**src/rtl/node_collision_scheduler_if.sv**
```systemverilog
// rtl/node_collision_scheduler_if.sv - frame control, node RAM and collisions engine signal bundle
interface node_collision_scheduler_if #(
  parameter int NUM_NODES     = 8,
  parameter int POSITION_SIZE = 8,
  parameter int VELOCITY_SIZE = 7,
  parameter int FORCE_SIZE    = 8
);
  localparam int IDXW = $clog2(NUM_NODES);
  localparam int ACCW = FORCE_SIZE + IDXW;

  // frame control
  logic                            begin_in;
  logic [NUM_NODES-1:0]            active_mask_in;
  logic                            busy_out;
  logic                            done_out;
  logic                            error_out;
  logic signed [ACCW-1:0]          force_x_out;
  logic signed [ACCW-1:0]          force_y_out;

  // node RAM read port
  logic [IDXW-1:0]                 node_rd_idx_out;
  logic signed [POSITION_SIZE-1:0] node_pos_x_in;
  logic signed [POSITION_SIZE-1:0] node_pos_y_in;
  logic signed [VELOCITY_SIZE-1:0] node_vel_x_in;
  logic signed [VELOCITY_SIZE-1:0] node_vel_y_in;

  // collisions engine
  logic                            eng_begin_out;
  logic signed [POSITION_SIZE-1:0] eng_pos_x_out;
  logic signed [POSITION_SIZE-1:0] eng_pos_y_out;
  logic signed [VELOCITY_SIZE-1:0] eng_vel_x_out;
  logic signed [VELOCITY_SIZE-1:0] eng_vel_y_out;
  logic                            eng_result_in;
  logic signed [POSITION_SIZE-1:0] eng_new_pos_x_in;
  logic signed [POSITION_SIZE-1:0] eng_new_pos_y_in;
  logic signed [VELOCITY_SIZE-1:0] eng_new_vel_x_in;
  logic signed [VELOCITY_SIZE-1:0] eng_new_vel_y_in;
  logic signed [FORCE_SIZE-1:0]    eng_force_x_in;
  logic signed [FORCE_SIZE-1:0]    eng_force_y_in;

  // node RAM write-back port
  logic                            wr_en_out;
  logic [IDXW-1:0]                 wr_idx_out;
  logic signed [POSITION_SIZE-1:0] wr_pos_x_out;
  logic signed [POSITION_SIZE-1:0] wr_pos_y_out;
  logic signed [VELOCITY_SIZE-1:0] wr_vel_x_out;
  logic signed [VELOCITY_SIZE-1:0] wr_vel_y_out;

  // scheduler side
  modport slave (
    input  begin_in, active_mask_in,
    input  node_pos_x_in, node_pos_y_in, node_vel_x_in, node_vel_y_in,
    input  eng_result_in, eng_new_pos_x_in, eng_new_pos_y_in,
    input  eng_new_vel_x_in, eng_new_vel_y_in, eng_force_x_in, eng_force_y_in,
    output busy_out, done_out, error_out, force_x_out, force_y_out,
    output node_rd_idx_out,
    output eng_begin_out, eng_pos_x_out, eng_pos_y_out, eng_vel_x_out, eng_vel_y_out,
    output wr_en_out, wr_idx_out, wr_pos_x_out, wr_pos_y_out, wr_vel_x_out, wr_vel_y_out
  );

  // frame controller / RAM / engine side
  modport master (
    output begin_in, active_mask_in,
    output node_pos_x_in, node_pos_y_in, node_vel_x_in, node_vel_y_in,
    output eng_result_in, eng_new_pos_x_in, eng_new_pos_y_in,
    output eng_new_vel_x_in, eng_new_vel_y_in, eng_force_x_in, eng_force_y_in,
    input  busy_out, done_out, error_out, force_x_out, force_y_out,
    input  node_rd_idx_out,
    input  eng_begin_out, eng_pos_x_out, eng_pos_y_out, eng_vel_x_out, eng_vel_y_out,
    input  wr_en_out, wr_idx_out, wr_pos_x_out, wr_pos_y_out, wr_vel_x_out, wr_vel_y_out
  );
endinterface

```
**src/rtl/node_collision_scheduler.sv**
```systemverilog
// rtl/node_collision_scheduler.sv - time-shares one collisions engine across all soft-body nodes of a frame
module node_collision_scheduler #(
  parameter int NUM_NODES     = 8,
  parameter int POSITION_SIZE = 8,
  parameter int VELOCITY_SIZE = 7,
  parameter int FORCE_SIZE    = 8,
  parameter int TIMEOUT       = 255
) (
  input  logic                      clk_in,
  input  logic                      rst_n_in,
  node_collision_scheduler_if.slave bus
);
  localparam int IDXW = $clog2(NUM_NODES);
  localparam int ACCW = FORCE_SIZE + IDXW;
  localparam int CNTW = $clog2(TIMEOUT + 1);
  localparam logic [CNTW-1:0] CNT_LAST = CNTW'(TIMEOUT - 1);
  localparam logic [IDXW-1:0] IDX_LAST = IDXW'(NUM_NODES - 1);

  typedef enum logic [2:0] {
    S_IDLE, S_FETCH, S_LAUNCH, S_WAIT, S_WRITE, S_DONE
  } state_t;

  state_t                          state_q, state_d, adv_state;
  logic [IDXW-1:0]                 idx_q, idx_d, adv_idx;
  logic [NUM_NODES-1:0]            mask_q;
  logic [CNTW-1:0]                 cnt_q;
  logic                            is_last;
  logic                            timeout_hit;

  logic [IDXW-1:0]                 rd_idx_q;
  logic                            eng_begin_q;
  logic signed [POSITION_SIZE-1:0] eng_pos_x_q, eng_pos_y_q;
  logic signed [VELOCITY_SIZE-1:0] eng_vel_x_q, eng_vel_y_q;
  logic                            wr_en_q;
  logic [IDXW-1:0]                 wr_idx_q;
  logic signed [POSITION_SIZE-1:0] wr_pos_x_q, wr_pos_y_q;
  logic signed [VELOCITY_SIZE-1:0] wr_vel_x_q, wr_vel_y_q;
  logic signed [FORCE_SIZE-1:0]    frc_x_q, frc_y_q;
  logic signed [ACCW-1:0]          acc_x_q, acc_y_q;
  logic signed [ACCW-1:0]          force_x_q, force_y_q;
  logic                            busy_q, done_q, error_q;

  // After a node is finished (skipped, written or abandoned) move to the next index or finish the frame
  assign is_last     = (idx_q == IDX_LAST);
  assign adv_state   = is_last ? S_DONE : S_FETCH;
  assign adv_idx     = is_last ? idx_q : idx_q + IDXW'(1);
  // A result arriving on the expiry cycle takes priority, so expiry requires the result to be absent
  assign timeout_hit = (state_q == S_WAIT) && !bus.eng_result_in && (cnt_q == CNT_LAST);

  // Next-state and node index selection
  always_comb begin
    state_d = state_q;
    idx_d   = idx_q;
    case (state_q)
      S_IDLE: begin
        if (bus.begin_in) begin
          state_d = S_FETCH;
          idx_d   = '0;
        end
      end
      S_FETCH: begin
        if (mask_q[idx_q]) begin
          state_d = S_LAUNCH;
        end else begin
          state_d = adv_state;
          idx_d   = adv_idx;
        end
      end
      S_LAUNCH: state_d = S_WAIT;
      S_WAIT: begin
        if (bus.eng_result_in) begin
          state_d = S_WRITE;
        end else if (cnt_q == CNT_LAST) begin
          state_d = adv_state;
          idx_d   = adv_idx;
        end
      end
      S_WRITE: begin
        state_d = adv_state;
        idx_d   = adv_idx;
      end
      S_DONE:  state_d = S_IDLE;
      default: state_d = S_IDLE;
    endcase
  end

  // State and node index registers
  always_ff @(posedge clk_in or negedge rst_n_in) begin
    if (!rst_n_in) begin
      state_q <= S_IDLE;
      idx_q   <= '0;
    end else begin
      state_q <= state_d;
      idx_q   <= idx_d;
    end
  end

  // Registered outputs, engine operand/result capture and frame force accumulation
  always_ff @(posedge clk_in or negedge rst_n_in) begin
    if (!rst_n_in) begin
      mask_q      <= '0;
      cnt_q       <= '0;
      rd_idx_q    <= '0;
      eng_begin_q <= 1'b0;
      eng_pos_x_q <= '0;
      eng_pos_y_q <= '0;
      eng_vel_x_q <= '0;
      eng_vel_y_q <= '0;
      wr_en_q     <= 1'b0;
      wr_idx_q    <= '0;
      wr_pos_x_q  <= '0;
      wr_pos_y_q  <= '0;
      wr_vel_x_q  <= '0;
      wr_vel_y_q  <= '0;
      frc_x_q     <= '0;
      frc_y_q     <= '0;
      acc_x_q     <= '0;
      acc_y_q     <= '0;
      force_x_q   <= '0;
      force_y_q   <= '0;
      busy_q      <= 1'b0;
      done_q      <= 1'b0;
      error_q     <= 1'b0;
    end else begin
      eng_begin_q <= (state_q == S_LAUNCH);
      wr_en_q     <= 1'b0;
      done_q      <= 1'b0;
      // The RAM address follows the node about to be fetched; it is held while that node is in flight
      if (state_d == S_FETCH) begin
        rd_idx_q <= idx_d;
      end
      case (state_q)
        S_IDLE: begin
          if (bus.begin_in) begin
            mask_q  <= bus.active_mask_in;
            acc_x_q <= '0;
            acc_y_q <= '0;
            error_q <= 1'b0;
            busy_q  <= 1'b1;
          end
        end
        S_LAUNCH: begin
          eng_pos_x_q <= bus.node_pos_x_in;
          eng_pos_y_q <= bus.node_pos_y_in;
          eng_vel_x_q <= bus.node_vel_x_in;
          eng_vel_y_q <= bus.node_vel_y_in;
          cnt_q       <= '0;
        end
        S_WAIT: begin
          if (bus.eng_result_in) begin
            wr_en_q    <= 1'b1;
            wr_idx_q   <= idx_q;
            wr_pos_x_q <= bus.eng_new_pos_x_in;
            wr_pos_y_q <= bus.eng_new_pos_y_in;
            wr_vel_x_q <= bus.eng_new_vel_x_in;
            wr_vel_y_q <= bus.eng_new_vel_y_in;
            frc_x_q    <= bus.eng_force_x_in;
            frc_y_q    <= bus.eng_force_y_in;
          end else begin
            cnt_q <= cnt_q + CNTW'(1);
            if (timeout_hit) begin
              error_q <= 1'b1;
            end
          end
        end
        S_WRITE: begin
          // Accumulator is wide enough for NUM_NODES worst-case forces, so no saturation is needed
          acc_x_q <= acc_x_q + {{IDXW{frc_x_q[FORCE_SIZE-1]}}, frc_x_q};
          acc_y_q <= acc_y_q + {{IDXW{frc_y_q[FORCE_SIZE-1]}}, frc_y_q};
        end
        S_DONE: begin
          force_x_q <= acc_x_q;
          force_y_q <= acc_y_q;
          done_q    <= 1'b1;
          busy_q    <= 1'b0;
        end
        default: begin
        end
      endcase
    end
  end

  assign bus.node_rd_idx_out = rd_idx_q;
  assign bus.eng_begin_out   = eng_begin_q;
  assign bus.eng_pos_x_out   = eng_pos_x_q;
  assign bus.eng_pos_y_out   = eng_pos_y_q;
  assign bus.eng_vel_x_out   = eng_vel_x_q;
  assign bus.eng_vel_y_out   = eng_vel_y_q;
  assign bus.wr_en_out       = wr_en_q;
  assign bus.wr_idx_out      = wr_idx_q;
  assign bus.wr_pos_x_out    = wr_pos_x_q;
  assign bus.wr_pos_y_out    = wr_pos_y_q;
  assign bus.wr_vel_x_out    = wr_vel_x_q;
  assign bus.wr_vel_y_out    = wr_vel_y_q;
  assign bus.force_x_out     = force_x_q;
  assign bus.force_y_out     = force_y_q;
  assign bus.busy_out        = busy_q;
  assign bus.done_out        = done_q;
  assign bus.error_out       = error_q;
endmodule

```
**src/flat_wrapper.sv**
```systemverilog
// flat-port wrapper written by rule: the top's interface ports become plain ports
module node_collision_scheduler_flat 
#(
  parameter int NUM_NODES     = 8,
  parameter int POSITION_SIZE = 8,
  parameter int VELOCITY_SIZE = 7,
  parameter int FORCE_SIZE    = 8,
  parameter int TIMEOUT       = 255
)
  (clk_in, rst_n_in, bus_begin_in, bus_active_mask_in, bus_node_pos_x_in, bus_node_pos_y_in, bus_node_vel_x_in, bus_node_vel_y_in, bus_eng_result_in, bus_eng_new_pos_x_in, bus_eng_new_pos_y_in, bus_eng_new_vel_x_in, bus_eng_new_vel_y_in, bus_eng_force_x_in, bus_eng_force_y_in, bus_busy_out, bus_done_out, bus_error_out, bus_force_x_out, bus_force_y_out, bus_node_rd_idx_out, bus_eng_begin_out, bus_eng_pos_x_out, bus_eng_pos_y_out, bus_eng_vel_x_out, bus_eng_vel_y_out, bus_wr_en_out, bus_wr_idx_out, bus_wr_pos_x_out, bus_wr_pos_y_out, bus_wr_vel_x_out, bus_wr_vel_y_out);
  node_collision_scheduler_if #(.NUM_NODES(NUM_NODES), .POSITION_SIZE(POSITION_SIZE), .VELOCITY_SIZE(VELOCITY_SIZE), .FORCE_SIZE(FORCE_SIZE)) bus_i ();
  input  logic clk_in;
  input  logic rst_n_in;
  input wire logic [$bits(bus_i.begin_in)-1:0] bus_begin_in;
  input wire logic [$bits(bus_i.active_mask_in)-1:0] bus_active_mask_in;
  input wire logic [$bits(bus_i.node_pos_x_in)-1:0] bus_node_pos_x_in;
  input wire logic [$bits(bus_i.node_pos_y_in)-1:0] bus_node_pos_y_in;
  input wire logic [$bits(bus_i.node_vel_x_in)-1:0] bus_node_vel_x_in;
  input wire logic [$bits(bus_i.node_vel_y_in)-1:0] bus_node_vel_y_in;
  input wire logic [$bits(bus_i.eng_result_in)-1:0] bus_eng_result_in;
  input wire logic [$bits(bus_i.eng_new_pos_x_in)-1:0] bus_eng_new_pos_x_in;
  input wire logic [$bits(bus_i.eng_new_pos_y_in)-1:0] bus_eng_new_pos_y_in;
  input wire logic [$bits(bus_i.eng_new_vel_x_in)-1:0] bus_eng_new_vel_x_in;
  input wire logic [$bits(bus_i.eng_new_vel_y_in)-1:0] bus_eng_new_vel_y_in;
  input wire logic [$bits(bus_i.eng_force_x_in)-1:0] bus_eng_force_x_in;
  input wire logic [$bits(bus_i.eng_force_y_in)-1:0] bus_eng_force_y_in;
  output wire logic [$bits(bus_i.busy_out)-1:0] bus_busy_out;
  output wire logic [$bits(bus_i.done_out)-1:0] bus_done_out;
  output wire logic [$bits(bus_i.error_out)-1:0] bus_error_out;
  output wire logic [$bits(bus_i.force_x_out)-1:0] bus_force_x_out;
  output wire logic [$bits(bus_i.force_y_out)-1:0] bus_force_y_out;
  output wire logic [$bits(bus_i.node_rd_idx_out)-1:0] bus_node_rd_idx_out;
  output wire logic [$bits(bus_i.eng_begin_out)-1:0] bus_eng_begin_out;
  output wire logic [$bits(bus_i.eng_pos_x_out)-1:0] bus_eng_pos_x_out;
  output wire logic [$bits(bus_i.eng_pos_y_out)-1:0] bus_eng_pos_y_out;
  output wire logic [$bits(bus_i.eng_vel_x_out)-1:0] bus_eng_vel_x_out;
  output wire logic [$bits(bus_i.eng_vel_y_out)-1:0] bus_eng_vel_y_out;
  output wire logic [$bits(bus_i.wr_en_out)-1:0] bus_wr_en_out;
  output wire logic [$bits(bus_i.wr_idx_out)-1:0] bus_wr_idx_out;
  output wire logic [$bits(bus_i.wr_pos_x_out)-1:0] bus_wr_pos_x_out;
  output wire logic [$bits(bus_i.wr_pos_y_out)-1:0] bus_wr_pos_y_out;
  output wire logic [$bits(bus_i.wr_vel_x_out)-1:0] bus_wr_vel_x_out;
  output wire logic [$bits(bus_i.wr_vel_y_out)-1:0] bus_wr_vel_y_out;
  assign bus_i.begin_in = bus_begin_in;
  assign bus_i.active_mask_in = bus_active_mask_in;
  assign bus_i.node_pos_x_in = bus_node_pos_x_in;
  assign bus_i.node_pos_y_in = bus_node_pos_y_in;
  assign bus_i.node_vel_x_in = bus_node_vel_x_in;
  assign bus_i.node_vel_y_in = bus_node_vel_y_in;
  assign bus_i.eng_result_in = bus_eng_result_in;
  assign bus_i.eng_new_pos_x_in = bus_eng_new_pos_x_in;
  assign bus_i.eng_new_pos_y_in = bus_eng_new_pos_y_in;
  assign bus_i.eng_new_vel_x_in = bus_eng_new_vel_x_in;
  assign bus_i.eng_new_vel_y_in = bus_eng_new_vel_y_in;
  assign bus_i.eng_force_x_in = bus_eng_force_x_in;
  assign bus_i.eng_force_y_in = bus_eng_force_y_in;
  assign bus_busy_out = bus_i.busy_out;
  assign bus_done_out = bus_i.done_out;
  assign bus_error_out = bus_i.error_out;
  assign bus_force_x_out = bus_i.force_x_out;
  assign bus_force_y_out = bus_i.force_y_out;
  assign bus_node_rd_idx_out = bus_i.node_rd_idx_out;
  assign bus_eng_begin_out = bus_i.eng_begin_out;
  assign bus_eng_pos_x_out = bus_i.eng_pos_x_out;
  assign bus_eng_pos_y_out = bus_i.eng_pos_y_out;
  assign bus_eng_vel_x_out = bus_i.eng_vel_x_out;
  assign bus_eng_vel_y_out = bus_i.eng_vel_y_out;
  assign bus_wr_en_out = bus_i.wr_en_out;
  assign bus_wr_idx_out = bus_i.wr_idx_out;
  assign bus_wr_pos_x_out = bus_i.wr_pos_x_out;
  assign bus_wr_pos_y_out = bus_i.wr_pos_y_out;
  assign bus_wr_vel_x_out = bus_i.wr_vel_x_out;
  assign bus_wr_vel_y_out = bus_i.wr_vel_y_out;
  node_collision_scheduler #(.NUM_NODES(NUM_NODES), .POSITION_SIZE(POSITION_SIZE), .VELOCITY_SIZE(VELOCITY_SIZE), .FORCE_SIZE(FORCE_SIZE), .TIMEOUT(TIMEOUT)) u_core (.clk_in(clk_in), .rst_n_in(rst_n_in), .bus(bus_i));
endmodule
```
**config.mk**
```make
export PLATFORM = asap7
export DESIGN_NAME = node_collision_scheduler_flat
export DESIGN_NICKNAME = d
export VERILOG_FILES = /design/src/rtl/node_collision_scheduler_if.sv /design/src/rtl/node_collision_scheduler.sv /design/src/flat_wrapper.sv
export SDC_FILE = /design/constraint.sdc
export NUM_CORES = 1
export LEC_CHECK = 0
export BUFFER_PORTS_ARGS = -buffer_cell BUFx2_ASAP7_75t_R
export CAP_MARGIN = 10
export CORE_MARGIN = 3
export CORE_UTILIZATION = 30
export CORNER = BC
export DETAILED_ROUTE_END_ITERATION = 10
export SYNTH_ARGS = -nofsm -noshare
export SYNTH_HDL_FRONTEND = slang
export SYNTH_SLANG_ARGS = --single-unit
```
**constraint.sdc**
```tcl
# times in ps, capacitances in fF
create_clock -name clk_in -period 420 [get_ports clk_in]
set_input_delay 21 -clock clk_in [delete_from_list [all_inputs] [get_ports clk_in]]
set_output_delay 21 -clock clk_in [all_outputs]
set_load 0.5 [all_outputs]
```
* Word level (Yosys, flattened, before mapping)
Cells that the tools add are included.
** Storage, ports and cells
- Register bits after elaboration :: 153
- Input port bits :: 88
- Output and inout port bits :: 93
- Word-level logic and storage cells :: 83
** Operators by class
- $add $sub $neg :: 4
- Order comparisons :: 1
- Eq/ne operators :: 11
- Mux-type cells :: 28
- Reduce and logical (&&, ||, !) cells :: 14
** Operator list (number)
- 11-bit case mux with 2 select lines :: 2
- 3-bit 2-to-1 mux :: 10
- 11-bit adder :: 2
- 8-bit case mux with 2 select lines :: 1
- 3-bit case mux with 5 select lines :: 1
- 3-bit case mux with 4 select lines :: 1
- 11-bit 2-to-1 mux :: 1
- 2-bit AND reduction :: 5
- 3-bit equality test (second input constant) :: 3
- 8-bit by 1-bit adder with 8-bit output (second input constant) :: 1
- 8-bit equality test (second input constant) :: 1
- 1-bit 2-to-1 mux :: 8
- 8-bit 2-to-1 mux :: 1
- 2-bit nonzero test :: 4
- 3-bit by 1-bit equality test with 1-bit output (second input constant) :: 2
- 3-bit by 2-bit equality test with 1-bit output (second input constant) :: 2
- 3-bit by 4-bit less-than comparator with 1-bit output (second input constant) :: 1
- 2-bit inequality test (second input constant) :: 2
- 1-bit case mux with 2 select lines :: 2
- 4-bit AND reduction :: 1
- 3-bit by 1-bit adder with 3-bit output (second input constant) :: 1
- 1-bit binary-select mux with 3-bit select :: 1
- 3-bit logical NOT :: 1
- 1-bit logical AND :: 2
- 2 further kinds :: 2

* Depth between registers and ports, before layout
Gate-level depths: netlist of the first run.
- Word-level depth :: 6
- Depth in mapped cells :: 9
- Mapped depth without buffers :: 9

* Worst setup path before layout of the first run
Ideal clock, no wire load.
- Path type :: register to register
- Start :: reg u_core.acc_x_q[0]
- End :: reg u_core.acc_x_q[8]
- Setup time :: 14.6 ps
- Arrival time :: 235.4 ps
- Required time :: 405.4 ps
- Slack :: 169.9 ps
- Cell stages (with the launch flop) :: 10
- Buffers on the path :: 0
- Clock period less this slack :: 250.1 ps
- Path through :: DFFASRHQNx1 > NOR2x1 > FAx1 > MAJx2 > OA211x2 > OA31x2 > MAJx2 > AND3x1 > OA211x2 > OR3x1
** Between the ends
- Cells in the longest elaborated chain, start to end :: 2
** Ends and longest elaborated chain
- start: declaration :: line node_collision_scheduler.sv:39 : logic signed [ACCW-1:0] acc_x_q, acc_y_q;
- start signal: assignment :: line node_collision_scheduler.sv:168 : acc_x_q <= acc_x_q + {{IDXW{frc_x_q[FORCE_SIZE-1]}}, frc_x_q};
- 11-bit adder :: line node_collision_scheduler.sv:168
- 11-bit case mux with 2 select lines :: line node_collision_scheduler.sv:132 : case (state_q)
No other way between the ends.
A chain may end at the register's enable or synchronous reset.

* Final worst setup path of the first run
- Start :: reg u_core.state_q[1]
- End :: reg u_core.rd_idx_q[0], in the netlist u_core.bus.node_rd_idx_out[0]
** Between the ends
- Cells in the longest elaborated chain, start to end :: 4
- Elaborated cells on any way between the ends :: 11
- Classes of those cells :: eq/ne (5); mux (5); reduce/logical (1)
** Ends and longest elaborated chain
- start: declaration :: line node_collision_scheduler.sv:23 : state_t state_q, state_d, adv_state;
- start signal: assignment :: line node_collision_scheduler.sv:93 : state_q <= state_d;
- 3-bit 2-to-1 mux :: line node_collision_scheduler.sv:73 : end else if (cnt_q == CNT_LAST) begin
- 3-bit 2-to-1 mux :: line node_collision_scheduler.sv:71 : if (bus.eng_result_in) begin
- 3-bit case mux with 5 select lines :: line node_collision_scheduler.sv:54 : case (state_q)
- 3-bit by 1-bit equality test with 1-bit output :: line node_collision_scheduler.sv:129 : if (state_d == S_FETCH) begin
- end signal: assignment :: line node_collision_scheduler.sv:130 : rd_idx_q <= idx_d;
- end: declaration :: line node_collision_scheduler.sv:30 : logic [IDXW-1:0] rd_idx_q;
Several ways; a longest one is shown, not always the timed one.

==> impl_metrics.xml, run 1 <==
<?xml version="1.0" encoding="UTF-8"?>
<metrics>
  <group name="sta">
    <metric name="totalNegativeSetupSlack" unit="ps">0</metric>
    <metric name="report.final.hold_viol_count" unit="">0</metric>
    <metric name="max_clock_freq" unit="MHz">3360</metric>
    <metric name="fin_worst_skew" unit="ps">4.23</metric>
    <metric name="grt_setup_unrepaired" unit="">no</metric>
    <metric name="report.final.slew_viol_count" unit="">0</metric>
    <metric name="timing.final.setup_violations" unit="">0</metric>
    <metric name="worst_slew_margin_rel" unit="%">37.2</metric>
    <metric name="transition_time_at_the_pin_with_the_least_slew_margin" unit="ps">201</metric>
    <metric name="finalWorstPathRequiredPeriod" unit="ps">297</metric>
    <metric name="fin_crit_sh" unit="%">70.8</metric>
    <metric name="whs" unit="ps">3.37</metric>
  </group>
  <group name="clocking">
    <metric name="cts-root-buf" unit="">BUFx4_ASAP7_75t_R</metric>
    <metric name="cts_htree_levels" unit="">4</metric>
    <metric name="clkLatencyLatePin" unit="ps">64</metric>
    <metric name="cts_tree" unit="">built</metric>
    <metric name="post_cts.repair.setup_buffers" unit="">0</metric>
    <metric name="tritoncts_buffer_count" unit="">17</metric>
    <metric name="clockBufferDepth" unit="">2</metric>
    <metric name="clk_pin_slew" unit="ps">13</metric>
    <metric name="cts_sinks" unit="">153</metric>
  </group>
  <group name="setup_path">
    <metric name="critical_path_class" unit="">reg2reg</metric>
    <metric name="worst_r2r_startpoint" unit="">u_core.state_q[1]</metric>
    <metric name="cp_max_fo" unit="">37</metric>
    <metric name="worstPathArrival" unit="ps">346</metric>
    <metric name="worstPathRequired" unit="ps">469</metric>
    <metric name="regToRegSetupSlack" unit="ps">123</metric>
    <metric name="setup.worst_path.end_class" unit="">flop</metric>
    <metric name="timing.rr.end" unit="">u_core.bus.node_rd_idx_out[0]</metric>
    <metric name="number_of_cell_instances_on_the_worst_register_to_register_path" unit="">8</metric>
    <metric name="worst_setup_path_start_kind" unit="">flop</metric>
  </group>
  <group name="power">
    <metric name="power_density" unit="nW/µm²">19200</metric>
    <metric name="peakVddDrop" unit="mV">5.57</metric>
    <metric name="fin_total_pwr" unit="mW">3.00</metric>
    <metric name="power.leakage" unit="nW">77.0</metric>
  </group>
  <group name="global_routing">
    <metric name="globalRouteTotalUtil" unit="%">5.51</metric>
    <metric name="grt_first_pass_wirelength" unit="µm">4510</metric>
    <metric name="grt_max_degree" unit="">62</metric>
    <metric name="overflow" unit="">0</metric>
    <metric name="first_global_vias" unit="">8306</metric>
  </group>
  <group name="hold_path">
    <metric name="hold-path-cell-count" unit="">5</metric>
    <metric name="whs_endpoint" unit="">u_core.bus.wr_vel_y_out[4]</metric>
    <metric name="min-delay-path-class" unit="">in2reg</metric>
    <metric name="min-delay-start" unit="">bus_eng_new_vel_y_in[4]</metric>
  </group>
  <group name="route">
    <metric name="avgViaCountPerCell" unit="">6.06</metric>
    <metric name="drt-total-wl" unit="µm">3010</metric>
    <metric name="drc" unit="">0</metric>
    <metric name="initialDrtViolationCount" unit="">261</metric>
    <metric name="drtAntennaViolNets" unit="">0</metric>
    <metric name="avgRoutedWirePerCell" unit="µm">2.03</metric>
    <metric name="vias" unit="">8983</metric>
    <metric name="drt_pre_antenna_iters" unit="">4</metric>
  </group>
  <group name="final_layout">
    <metric name="diodes" unit="">0</metric>
    <metric name="most_frequent_cells_in_the_layout" unit="">BUFx2_ASAP7_75t_R, DFFASRHQNx1_ASAP7_75t_R, TIEHIx1_ASAP7_75t_R, INVx1_ASAP7_75t_R, AO21x1_ASAP7_75t_R</metric>
    <metric name="design.final.nets" unit="">1417</metric>
    <metric name="drive_above_1_share" unit="%">44.7</metric>
    <metric name="combined_area_of_the_multi_input_logic_cells" unit="µm²">47.1</metric>
    <metric name="fillers" unit="">1858</metric>
    <metric name="seq_cell_area" unit="µm²">58.0</metric>
    <metric name="mostFrequentLayoutCell" unit="">BUFx2_ASAP7_75t_R</metric>
    <metric name="area.growth.synth_to_final" unit="%">37.0</metric>
  </group>
  <group name="floorplanning">
    <metric name="die_w" unit="µm">25.5</metric>
    <metric name="fp.dieArea" unit="µm²">652</metric>
    <metric name="pin_count" unit="">181</metric>
    <metric name="num_rows" unit="">71</metric>
    <metric name="die_h" unit="µm">25.5</metric>
    <metric name="core" unit="µm²">374</metric>
    <metric name="floorplan.initialDensity" unit="%">30.6</metric>
  </group>
  <group name="yosys">
    <metric name="synth-warning-count" unit="">1</metric>
    <metric name="number_of_different_library_cells_in_the_post_synthesis_netlist" unit="">41</metric>
    <metric name="number_of_cells_produced_by_synthesis" unit="">798</metric>
    <metric name="total_of_flip_flops_plus_latches_after_synthesis" unit="">153</metric>
    <metric name="synthesis.area_per_instance" unit="µm²">0.143</metric>
    <metric name="ys_seq_area_share" unit="%">50.7</metric>
    <metric name="syn-cell-area" unit="µm²">114</metric>
  </group>
  <group name="placed_design">
    <metric name="routabilityCongestion" unit="">0.555</metric>
    <metric name="portBuffers" unit="">180</metric>
    <metric name="dpl.hpwl" unit="µm">2180</metric>
  </group>
  <group name="flow_run">
    <metric name="drv.max_cap_violation_count" unit="">0</metric>
  </group>
  <group name="outcome">
    <metric name="outcome" unit="">completed</metric>
  </group>
</metrics>
[worst max-delay path by stage]
stage | from | slack, ps | endpoint
after floorplan | u_core.acc_x_q[0] | 170 | u_core.acc_x_q[8]
after global placement | u_core.state_q[1] | 131 | u_core.bus.node_rd_idx_out[1]
after detailed placement | u_core.state_q[1] | 126 | u_core.bus.node_rd_idx_out[0]
after CTS | u_core.state_q[1] | 123 | u_core.bus.node_rd_idx_out[0]
after global routing | u_core.state_q[1] | 115 | u_core.bus.node_rd_idx_out[0]
final | u_core.state_q[1] | 123 | u_core.bus.node_rd_idx_out[0]
[logic make-up after synthesis]
kind of cell / share of synthesized area [%]
AND/OR/NAND/NOR: 17.1
AO/OA/AOI/OAI: 19.5
buffers and inverters: 8.08
flip-flops: 50.7
XOR/XNOR: 2.94
adder cells (fa/ha/maj): 1.62
other: 0.0382
[state kept, by name, indices dropped and copies added (netlist names), 11 cells and up]
name and flops:
u_core.acc_y_q 11, u_core.bus.force_x_out 11, u_core.bus.force_y_out 11, u_core.acc_x_q 11
[repair_timing]
action,in CTS,in global routing
hold buffers,204,13
gates resized for setup,0,0
endpoints found under the setup margin,0,0
hold endpoints to repair,122,13
[Yosys cell counts (all sizes together)]
cell type  number  area (µm²)
AO32            3       0.350
MAJ            11        1.44
AOI22           1       0.146
OA31            2       0.437
AND2           48        4.20
AOI211          2       0.350
NOR2           18        1.57
DFFASRHQN     153        58.0
AO21          111        9.74
OA222           1       0.175
AO221           3       0.452
XNOR2          13        2.08
OR4             6       0.612
OAI21          19        2.22
XOR2            8        1.28
OR2            10       0.875
OA21           45        4.59
AOI21           7       0.816
OA33            1       0.146
TIEHI           1      0.0437
OAI22           4       0.583
OR3            19        1.68
AND3           59        5.16
AOI221          1       0.204
INV           130        5.72
AO31            3       0.700
FA              2       0.408
BUF            48        3.53
OR5             2       0.233
NOR3            3       0.481
OA22            2       0.292
NAND3           1       0.160
OA211          10        1.17
NAND2          47        4.17
AND4            4       0.408
[through the flow]
step	util [%]	std cells	setup WS, ps	cell area, µm²
2_1_floorplan	-	950	170	121
3_3_place_gp	36.3	1233	131	136
3_5_place_dp	36.3	1233	126	136
4_1_cts	41.7	1469	123	156
5_1_grt	41.9	1482	115	157
6_report	41.9	1482	123	157
[metal layers]
layer / vias up / GRT usage (%) / routed length, µm
M7: - / 0 / 0
M6: 0 / 0 / 0
M5: 0 / 3.15 / 272
M4: 159 / 2.36 / 288
M3: 454 / 10.7 / 1420
M2: 4865 / 10.8 / 1030
M1: 3505 / - / -
[layout make-up]
type / instances / area share (%)
flip-flops and latches: 153 / 37.0
multi-input cells: 466 / 30.1
repair buffers: 406 / 19.0
tie cells: 153 / 4.27
inverters: 130 / 3.65
well taps: 142 / 2.64
clock buffers: 20 / 2.52
clock inverters: 12 / 0.809
[report_power, final]
part | switching, mW | internal [mW] | leakage [nW] | total [mW]
sequential | 0.212 | 0.864 | 17.1 | 1.08
clock | 0.234 | 0.280 | 4.54 | 0.514
combinational | 0.637 | 0.776 | 55.4 | 1.41
[worst max-delay path: stages, from the launching register on]
cell	delay, ps
DFFASRHQNx1_ASAP7_75t_R	73
INVx1_ASAP7_75t_R	37
AND3x1_ASAP7_75t_R	25
BUFx3_ASAP7_75t_R	37
NAND2x2_ASAP7_75t_R	24
AND3x1_ASAP7_75t_R	17
AO221x2_ASAP7_75t_R	31
NOR2x1_ASAP7_75t_R	17
AO21x2_ASAP7_75t_R	18
Power figures use the tool's default switching activity.
==> run 2, diff against run 1 <==
==> constraint.sdc (replaced) <==
# times in ps, capacitances in fF
create_clock -name clk_in -period 240 [get_ports clk_in]
set_input_delay 12 -clock clk_in [delete_from_list [all_inputs] [get_ports clk_in]]
set_output_delay 12 -clock clk_in [all_outputs]
set_load 0.5 [all_outputs]
==> run 2 against run 1 <==
  * The run now ends with negative setup slack unresolved
  * Total power is 83% higher
  * Combinational power is 99% higher
  * Wire length is 6.1% higher
  * Setup slack worse by 120 ps
  * Non-clock buffer count is 107 higher
  * Critical path depth is 1 higher
  * Global-route usage is 0.34 points higher
  * Critical endpoint is now u_core.acc_x_q[8]
  * Largest cell class unchanged
  * Largest power group unchanged
==> impl_metrics.xml, run 2 (synthesis gave the netlist of run 1 again) <==
<?xml version="1.0" encoding="UTF-8"?>
<metrics>
  <group name="outcome">
    <metric name="outcome" unit="">complete, but fails checks</metric>
    <metric name="violations_in_the_final_reports" unit="">negative setup slack</metric>
  </group>
  <group name="power">
    <metric name="peakVddDrop" unit="mV">8.07</metric>
    <metric name="power_density" unit="nW/µm²">33100</metric>
    <metric name="power.leakage" unit="nW">86.0</metric>
    <metric name="fin_total_pwr" unit="mW">5.49</metric>
  </group>
  <group name="clocking">
    <metric name="cts_tree" unit="">built</metric>
    <metric name="tritoncts_buffer_count" unit="">17</metric>
    <metric name="clockBufferDepth" unit="">2</metric>
    <metric name="cts-root-buf" unit="">BUFx4_ASAP7_75t_R</metric>
    <metric name="cts_sinks" unit="">153</metric>
    <metric name="clk_pin_slew" unit="ps">15</metric>
    <metric name="clkLatencyLatePin" unit="ps">66</metric>
    <metric name="cts_htree_levels" unit="">4</metric>
  </group>
  <group name="final_layout">
    <metric name="drive_above_1_share" unit="%">49.0</metric>
    <metric name="design.final.nets" unit="">1524</metric>
    <metric name="diodes" unit="">0</metric>
    <metric name="mostFrequentLayoutCell" unit="">BUFx2_ASAP7_75t_R</metric>
    <metric name="area.growth.synth_to_final" unit="%">44.9</metric>
    <metric name="most_frequent_cells_in_the_layout" unit="">BUFx2_ASAP7_75t_R, DFFASRHQNx1_ASAP7_75t_R, TIEHIx1_ASAP7_75t_R, INVx1_ASAP7_75t_R, AO21x1_ASAP7_75t_R</metric>
    <metric name="finalCoreUtilization" unit="%">44.4</metric>
  </group>
  <group name="sta">
    <metric name="max_clock_freq" unit="MHz">4130</metric>
    <metric name="finalWorstPathRequiredPeriod" unit="ps">242</metric>
    <metric name="totalNegativeSetupSlack" unit="ps">-2.16</metric>
    <metric name="fin_crit_sh" unit="%">101</metric>
    <metric name="whs" unit="ps">2.59</metric>
    <metric name="report.final.slew_viol_count" unit="">0</metric>
    <metric name="timing.final.setup_violations" unit="">1</metric>
    <metric name="fin_worst_skew" unit="ps">5.19</metric>
    <metric name="worst_slew_margin_rel" unit="%">48.2</metric>
    <metric name="grt_setup_unrepaired" unit="">yes</metric>
    <metric name="transition_time_at_the_pin_with_the_least_slew_margin" unit="ps">166</metric>
    <metric name="report.final.hold_viol_count" unit="">0</metric>
    <metric name="fin_ws" unit="ps">-2.16</metric>
  </group>
  <group name="flow_run">
    <metric name="drv.max_cap_violation_count" unit="">0</metric>
  </group>
  <group name="setup_path">
    <metric name="critical_path_class" unit="">reg2reg</metric>
    <metric name="path_cells" unit="">NOR2x1 -&gt; FAx1 -&gt; MAJx2 -&gt; OA211x2 -&gt; OA31x2 -&gt; MAJx2 -&gt; AND3x1 -&gt; OA211x2 -&gt; OR3x1</metric>
    <metric name="worstPathRequired" unit="ps">290</metric>
    <metric name="cp_max_fo" unit="">3</metric>
    <metric name="worst_setup_path_start_kind" unit="">flop</metric>
    <metric name="worstPathArrival" unit="ps">292</metric>
    <metric name="slowest_delay" unit="ps">47</metric>
    <metric name="worst_path_max_delay_cell" unit="">DFFASRHQNx1_ASAP7_75t_R</metric>
    <metric name="setup.worst_path.end_class" unit="">flop</metric>
    <metric name="worst_path_dominant_cell_family" unit="">adder cells</metric>
    <metric name="worstPathBufferInverterCount" unit="">0</metric>
  </group>
  <group name="route">
    <metric name="avgRoutedWirePerCell" unit="µm">2.01</metric>
    <metric name="routedLengthm2" unit="µm">1050</metric>
    <metric name="drc" unit="">0</metric>
    <metric name="drt_pre_antenna_iters" unit="">4</metric>
    <metric name="m4WireLength" unit="µm">332</metric>
    <metric name="m3RoutedLength" unit="µm">1540</metric>
    <metric name="avgViaCountPerCell" unit="">6.04</metric>
    <metric name="vias" unit="">9592</metric>
    <metric name="drtAntennaViolNets" unit="">0</metric>
    <metric name="initialDrtViolationCount" unit="">200</metric>
    <metric name="drt-total-wl" unit="µm">3190</metric>
  </group>
  <group name="global_routing">
    <metric name="grt_max_degree" unit="">59</metric>
    <metric name="globalRouteTotalUtil" unit="%">5.85</metric>
    <metric name="first_global_vias" unit="">9020</metric>
    <metric name="grt_first_pass_wirelength" unit="µm">4780</metric>
    <metric name="overflow" unit="">0</metric>
  </group>
  <group name="placed_design">
    <metric name="dpl.hpwl" unit="µm">2240</metric>
    <metric name="routabilityCongestion" unit="">0.547</metric>
    <metric name="portBuffers" unit="">180</metric>
  </group>
  <group name="floorplanning">
    <metric name="num_rows" unit="">71</metric>
    <metric name="pin_count" unit="">181</metric>
    <metric name="die_w" unit="µm">25.5</metric>
    <metric name="floorplan.initialDensity" unit="%">30.6</metric>
    <metric name="fp.dieArea" unit="µm²">652</metric>
    <metric name="core" unit="µm²">374</metric>
    <metric name="die_h" unit="µm">25.5</metric>
  </group>
  <group name="hold_path">
    <metric name="min-delay-path-class" unit="">in2reg</metric>
  </group>
</metrics>
[run 2: cell count changes in the layout (fill, tap and decap cells not counted), moves of 2 or more]
cell,change
INVx4_ASAP7_75t_R,-2
INVx2_ASAP7_75t_R,+2
INVx1_ASAP7_75t_R,-2
BUFx3_ASAP7_75t_R,+42
BUFx2_ASAP7_75t_R,+65
[run 2: worst paths after layout]
| path | from | to | slack [ps] | cells after the start |
|---|---|---|---|---|
| min reg2reg | u_core.bus.error_out | u_core.bus.error_out | 39 | 1 |
| max in group asynchronous | rst_n_in | u_core.acc_x_q[2] | 176 | 5 |
| max | u_core.frc_x_q[0] | u_core.acc_x_q[8] | -2 | 9 |
| max reg2reg | u_core.frc_x_q[0] | u_core.acc_x_q[8] | -2 | 9 |
| min | bus_eng_new_pos_y_in[3] | u_core.bus.wr_pos_y_out[3] | 3 | 6 |
| min in group asynchronous | rst_n_in | u_core.bus.force_y_out[9] | 3 | 5 |
[run 2: where the power goes]
part	leakage (nW)	internal [mW]	switching, mW
Sequential	17.1	1.51	0.268
Combinational	64.5	1.53	1.28
Clock	4.47	0.483	0.416
[run 2: timing repair]
| item | 4_1_cts | 5_1_grt |
|---|---|---|
| hold buffers | 262 | 18 |
| setup endpoints to repair | 3 | 5 |
| pin swaps | 2 | 2 |
| endpoints found under the hold margin | 122 | 18 |
| gates resized for setup | 2 | 1 |
| setup buffers | 1 | 1 |
[run 2: metal layers]
layer	share of wire [%]	GRT usage, %
M7	0	0
M6	0	0
M5	8.6	3.32
M4	10	2.72
M3	48	11.6
M2	33	11.1
[run 2: stage by stage]
step | instances | setup slack (ps) | instance area (µm²)
after floorplan | 950 | -9.78 | 121
after global placement | 1275 | -3.18 | 140
after detailed placement | 1275 | -4.75 | 140
after CTS | 1570 | -1.79 | 164
after global routing | 1589 | -7.66 | 166
final | 1589 | -2.16 | 166
[run 2: tightest hold or removal path, stage by stage]
cell                delay (ps)
BUFx2_ASAP7_75t_R           10
BUFx2_ASAP7_75t_R           12
BUFx2_ASAP7_75t_R           12
AND3x1_ASAP7_75t_R          10
BUFx2_ASAP7_75t_R           12
AO21x1_ASAP7_75t_R          12
[run 2: area by class of cell]
type	instances	area [µm²]
multi-input combinational	466	47.2
clock inverter	11	1.44
sequential	153	58.0
tap	142	4.14
inverter	130	5.74
fill	1851	208
tie	153	6.69
timing repair buffer	513	38.7
clock buffer	21	3.92
==> run 3, diff against run 2 <==
--- a/config.mk
+++ b/config.mk
@@ -5,6 +5,7 @@
 export SDC_FILE = /design/constraint.sdc
 export NUM_CORES = 1
 export LEC_CHECK = 0
+export ABC_AREA = 1
 export BUFFER_PORTS_ARGS = -buffer_cell BUFx2_ASAP7_75t_R
 export CAP_MARGIN = 10
 export CORE_MARGIN = 3
==> run 3 against run 2 <==
  * The run now ends clean
  * Sequential power about the same
  * Combinational power rose by 3%
  * First-iteration DRC count down 11%
  * Flip-flop and latch count unchanged
  * Largest power group unchanged
  * Critical path type unchanged
  * Global-route usage rose by 0.076 points
  * Wire length increased by 4.3%
  * Hold slack better by 0.48 ps
  * Critical endpoint is now u_core.bus.eng_vel_x_out[5]
  * Register-to-register slack improved by 7 ps
  * Largest cell class unchanged
  * Synthesized cell count is 2.3% higher
  * Via count rose by 0.10%
  * Critical path depth is 3 lower
==> impl_metrics.xml, run 3 <==
<?xml version="1.0" encoding="UTF-8"?>
<metrics>
  <group name="global_routing">
    <metric name="grt_first_pass_wirelength" unit="µm">4940</metric>
    <metric name="first_global_vias" unit="">8947</metric>
    <metric name="overflow" unit="">0</metric>
    <metric name="grt_max_degree" unit="">64</metric>
    <metric name="globalRouteTotalUtil" unit="%">5.92</metric>
  </group>
  <group name="placed_design">
    <metric name="dpl-instance-area" unit="µm²">139</metric>
    <metric name="dpl.hpwl" unit="µm">2370</metric>
    <metric name="placed_cells" unit="">1278</metric>
    <metric name="routabilityCongestion" unit="">0.543</metric>
    <metric name="portBuffers" unit="">180</metric>
  </group>
  <group name="clocking">
    <metric name="clkLatencyLatePin" unit="ps">65</metric>
    <metric name="clockBufferDepth" unit="">2</metric>
    <metric name="tritoncts_buffer_count" unit="">17</metric>
    <metric name="cts_htree_levels" unit="">4</metric>
    <metric name="clk_pin_slew" unit="ps">12</metric>
    <metric name="cts_sinks" unit="">153</metric>
    <metric name="cts_tree" unit="">built</metric>
    <metric name="cts-resized-gates" unit="">0</metric>
    <metric name="cts-root-buf" unit="">BUFx4_ASAP7_75t_R</metric>
  </group>
  <group name="yosys">
    <metric name="ys_seq_area_share" unit="%">50.0</metric>
    <metric name="total_of_flip_flops_plus_latches_after_synthesis" unit="">153</metric>
    <metric name="ys_async_sr_fraction" unit="%">100</metric>
    <metric name="area_contributors_post_synth" unit="">DFFASRHQNx1_ASAP7_75t_R, AO21x1_ASAP7_75t_R, NOR2x1_ASAP7_75t_R</metric>
    <metric name="yosys.area.top_type" unit="">DFFASRHQNx1_ASAP7_75t_R</metric>
    <metric name="number_of_cells_produced_by_synthesis" unit="">816</metric>
    <metric name="post-synth-top-count-cell" unit="">INVx1_ASAP7_75t_R</metric>
    <metric name="number_of_different_library_cells_in_the_post_synthesis_netlist" unit="">37</metric>
    <metric name="synthesis.area_per_instance" unit="µm²">0.142</metric>
    <metric name="synth_top_cell_area_share" unit="%">50.0</metric>
    <metric name="ys_top_cells_by_count" unit="">INVx1_ASAP7_75t_R, DFFASRHQNx1_ASAP7_75t_R, AO21x1_ASAP7_75t_R</metric>
    <metric name="synth-warning-count" unit="">1</metric>
    <metric name="synthFlopType" unit="">DFFASRHQNx1_ASAP7_75t_R</metric>
    <metric name="syn-cell-area" unit="µm²">116</metric>
  </group>
  <group name="route">
    <metric name="m3RoutedLength" unit="µm">1680</metric>
    <metric name="drtAntennaViolNets" unit="">0</metric>
    <metric name="drt-total-wl" unit="µm">3330</metric>
    <metric name="drc" unit="">0</metric>
    <metric name="drt_pre_antenna_iters" unit="">4</metric>
    <metric name="routedLengthm2" unit="µm">1100</metric>
    <metric name="avgRoutedWirePerCell" unit="µm">2.05</metric>
    <metric name="initialDrtViolationCount" unit="">178</metric>
    <metric name="vias" unit="">9602</metric>
    <metric name="avgViaCountPerCell" unit="">5.91</metric>
    <metric name="m4WireLength" unit="µm">291</metric>
  </group>
  <group name="floorplanning">
    <metric name="core" unit="µm²">376</metric>
    <metric name="floorplan.initialDensity" unit="%">30.9</metric>
    <metric name="die_h" unit="µm">25.7</metric>
    <metric name="pin_count" unit="">181</metric>
    <metric name="num_rows" unit="">71</metric>
    <metric name="die_w" unit="µm">25.7</metric>
    <metric name="fp.dieArea" unit="µm²">658</metric>
  </group>
  <group name="sta">
    <metric name="timing.final.setup_violations" unit="">0</metric>
    <metric name="fin_crit_sh" unit="%">97.9</metric>
    <metric name="finalWorstPathRequiredPeriod" unit="ps">235</metric>
    <metric name="max_clock_freq" unit="MHz">4260</metric>
    <metric name="transition_time_at_the_pin_with_the_least_slew_margin" unit="ps">198</metric>
    <metric name="grt_setup_unrepaired" unit="">no</metric>
    <metric name="report.final.slew_viol_count" unit="">0</metric>
    <metric name="report.final.hold_viol_count" unit="">0</metric>
    <metric name="totalNegativeSetupSlack" unit="ps">0</metric>
    <metric name="worst_slew_margin_rel" unit="%">38.1</metric>
    <metric name="fin_worst_skew" unit="ps">4.44</metric>
  </group>
  <group name="final_layout">
    <metric name="mostFrequentLayoutCell" unit="">BUFx2_ASAP7_75t_R</metric>
    <metric name="layoutNonFillerInstCount" unit="">1626</metric>
    <metric name="combined_area_of_the_multi_input_logic_cells" unit="µm²">47.8</metric>
    <metric name="fillers" unit="">1865</metric>
    <metric name="drive_above_1_share" unit="%">43.3</metric>
    <metric name="area.growth.synth_to_final" unit="%">44.9</metric>
    <metric name="most_frequent_cells_in_the_layout" unit="">BUFx2_ASAP7_75t_R, INVx1_ASAP7_75t_R, DFFASRHQNx1_ASAP7_75t_R, TIEHIx1_ASAP7_75t_R, AO21x1_ASAP7_75t_R</metric>
    <metric name="diodes" unit="">0</metric>
    <metric name="design.final.nets" unit="">1561</metric>
    <metric name="seq_cell_area" unit="µm²">58.0</metric>
    <metric name="finish.instance_area" unit="µm²">168</metric>
  </group>
  <group name="setup_path">
    <metric name="number_of_cell_instances_on_the_worst_register_to_register_path" unit="">6</metric>
    <metric name="worst_setup_path_start_kind" unit="">flop</metric>
    <metric name="worstPathRequired" unit="ps">289</metric>
    <metric name="setup.worst_path.end_class" unit="">flop</metric>
    <metric name="worst_setup_path_startpoint" unit="">u_core.state_q[2]</metric>
    <metric name="cp_max_fo" unit="">63</metric>
    <metric name="timing.rr.end" unit="">u_core.bus.eng_vel_x_out[5]</metric>
    <metric name="worstPathArrival" unit="ps">284</metric>
    <metric name="critical_path_class" unit="">reg2reg</metric>
    <metric name="regToRegSetupSlack" unit="ps">5</metric>
    <metric name="worst_r2r_startpoint" unit="">u_core.state_q[2]</metric>
    <metric name="crit_end" unit="">u_core.bus.eng_vel_x_out[5]</metric>
  </group>
  <group name="power">
    <metric name="power.leakage" unit="nW">83.8</metric>
    <metric name="power_density" unit="nW/µm²">33600</metric>
    <metric name="peakVddDrop" unit="mV">9.25</metric>
  </group>
  <group name="flow_run">
    <metric name="drv.max_cap_violation_count" unit="">0</metric>
  </group>
  <group name="outcome">
    <metric name="outcome" unit="">completed</metric>
  </group>
  <group name="hold_path">
    <metric name="min-delay-path-class" unit="">in2async</metric>
  </group>
</metrics>
-- run 3: worst max-delay path: stages, from the launching register on --
cell                     delay [ps]
DFFASRHQNx1_ASAP7_75t_R          62
NAND2x2_ASAP7_75t_R              26
NOR2x2_ASAP7_75t_R               13
BUFx6f_ASAP7_75t_R               19
NOR2x1_ASAP7_75t_R               20
AO21x1_ASAP7_75t_R               16
BUFx2_ASAP7_75t_R                14
-- run 3: cell families after synthesis --
logic type                 share of synthesized area [%]
buffers and inverters                               8.73
and+or+nand+nor                                     17.8
other                                             0.0377
adders and majority gates                          0.805
AOI/OAI and AO/OA                                   18.1
DFF                                                 50.0
xor gates and xnor gates                            4.56
-- run 3: power by group --
group          internal, mW  leakage (nW)  total [mW]  switching, mW
registers              1.44          16.7        1.78          0.335
logic                  1.51          62.0        2.89           1.38
clock network         0.604          5.06       0.978          0.374
total                  3.56          83.8        5.65           2.09
-- run 3: how the worst min path moves through the flow --
stage / startpoint / endpoint / slack (ps) / depth (start not counted)
2_1_floorplan: rst_n_in / u_core.acc_x_q[0] / -5 / 0
3_5_place_dp: bus_eng_force_y_in[3] / u_core.frc_y_q[3] / 27 / 2
3_3_place_gp: bus_node_pos_y_in[7] / u_core.bus.eng_pos_y_out[7] / 27 / 2
6_report: rst_n_in / u_core.bus.wr_idx_out[0] / 3 / 5
5_1_grt: bus_eng_new_vel_y_in[4] / u_core.bus.wr_vel_y_out[4] / 1 / 6
4_1_cts: bus_eng_result_in / u_core.bus.wr_idx_out[1] / -16 / 3
-- run 3: timing repair --
item                                   CTS  global route
setup endpoints to repair                0             4
hold buffers                           265            48
endpoints found under the hold margin  142            49
setup buffers                            0             3
-- run 3: per-stage QoR --
| stage | util [%] | total power, mW | setup slack, ps | hold slack, ps |
|---|---|---|---|---|
| 6_report | 44.7 | 5.65 | 5.11 | 3.07 |
| 5_1_grt | 44.7 | 5.88 | 1.29 | 1.42 |
| 4_1_cts | 43.7 | 5.63 | 2.20 | -16.5 |
| 3_5_place_dp | 37.1 | 4.35 | 4.59 | 27.0 |
| 3_3_place_gp | 37.1 | 4.34 | 8.97 | 26.9 |
| 2_1_floorplan | - | 3.78 | 22.6 | -4.90 |
-- run 3: layout make-up --
type | count | area share, %
clock inverters | 4 | 0.174
tie cells | 153 | 3.98
well taps | 142 | 2.47
repair buffers | 517 | 22.8
inverters | 165 | 4.46
flip-flops and latches | 153 | 34.5
multi-input cells | 464 | 28.5
clock buffers | 28 | 3.11
-- run 3: layer usage --
metal / up-vias / global-route usage (%)
M1: 3718 / -
M6: 0 / 0
M3: 555 / 12.2
M2: 5132 / 11.3
M5: 2 / 3.24
M4: 195 / 2.15
M7: - / 0
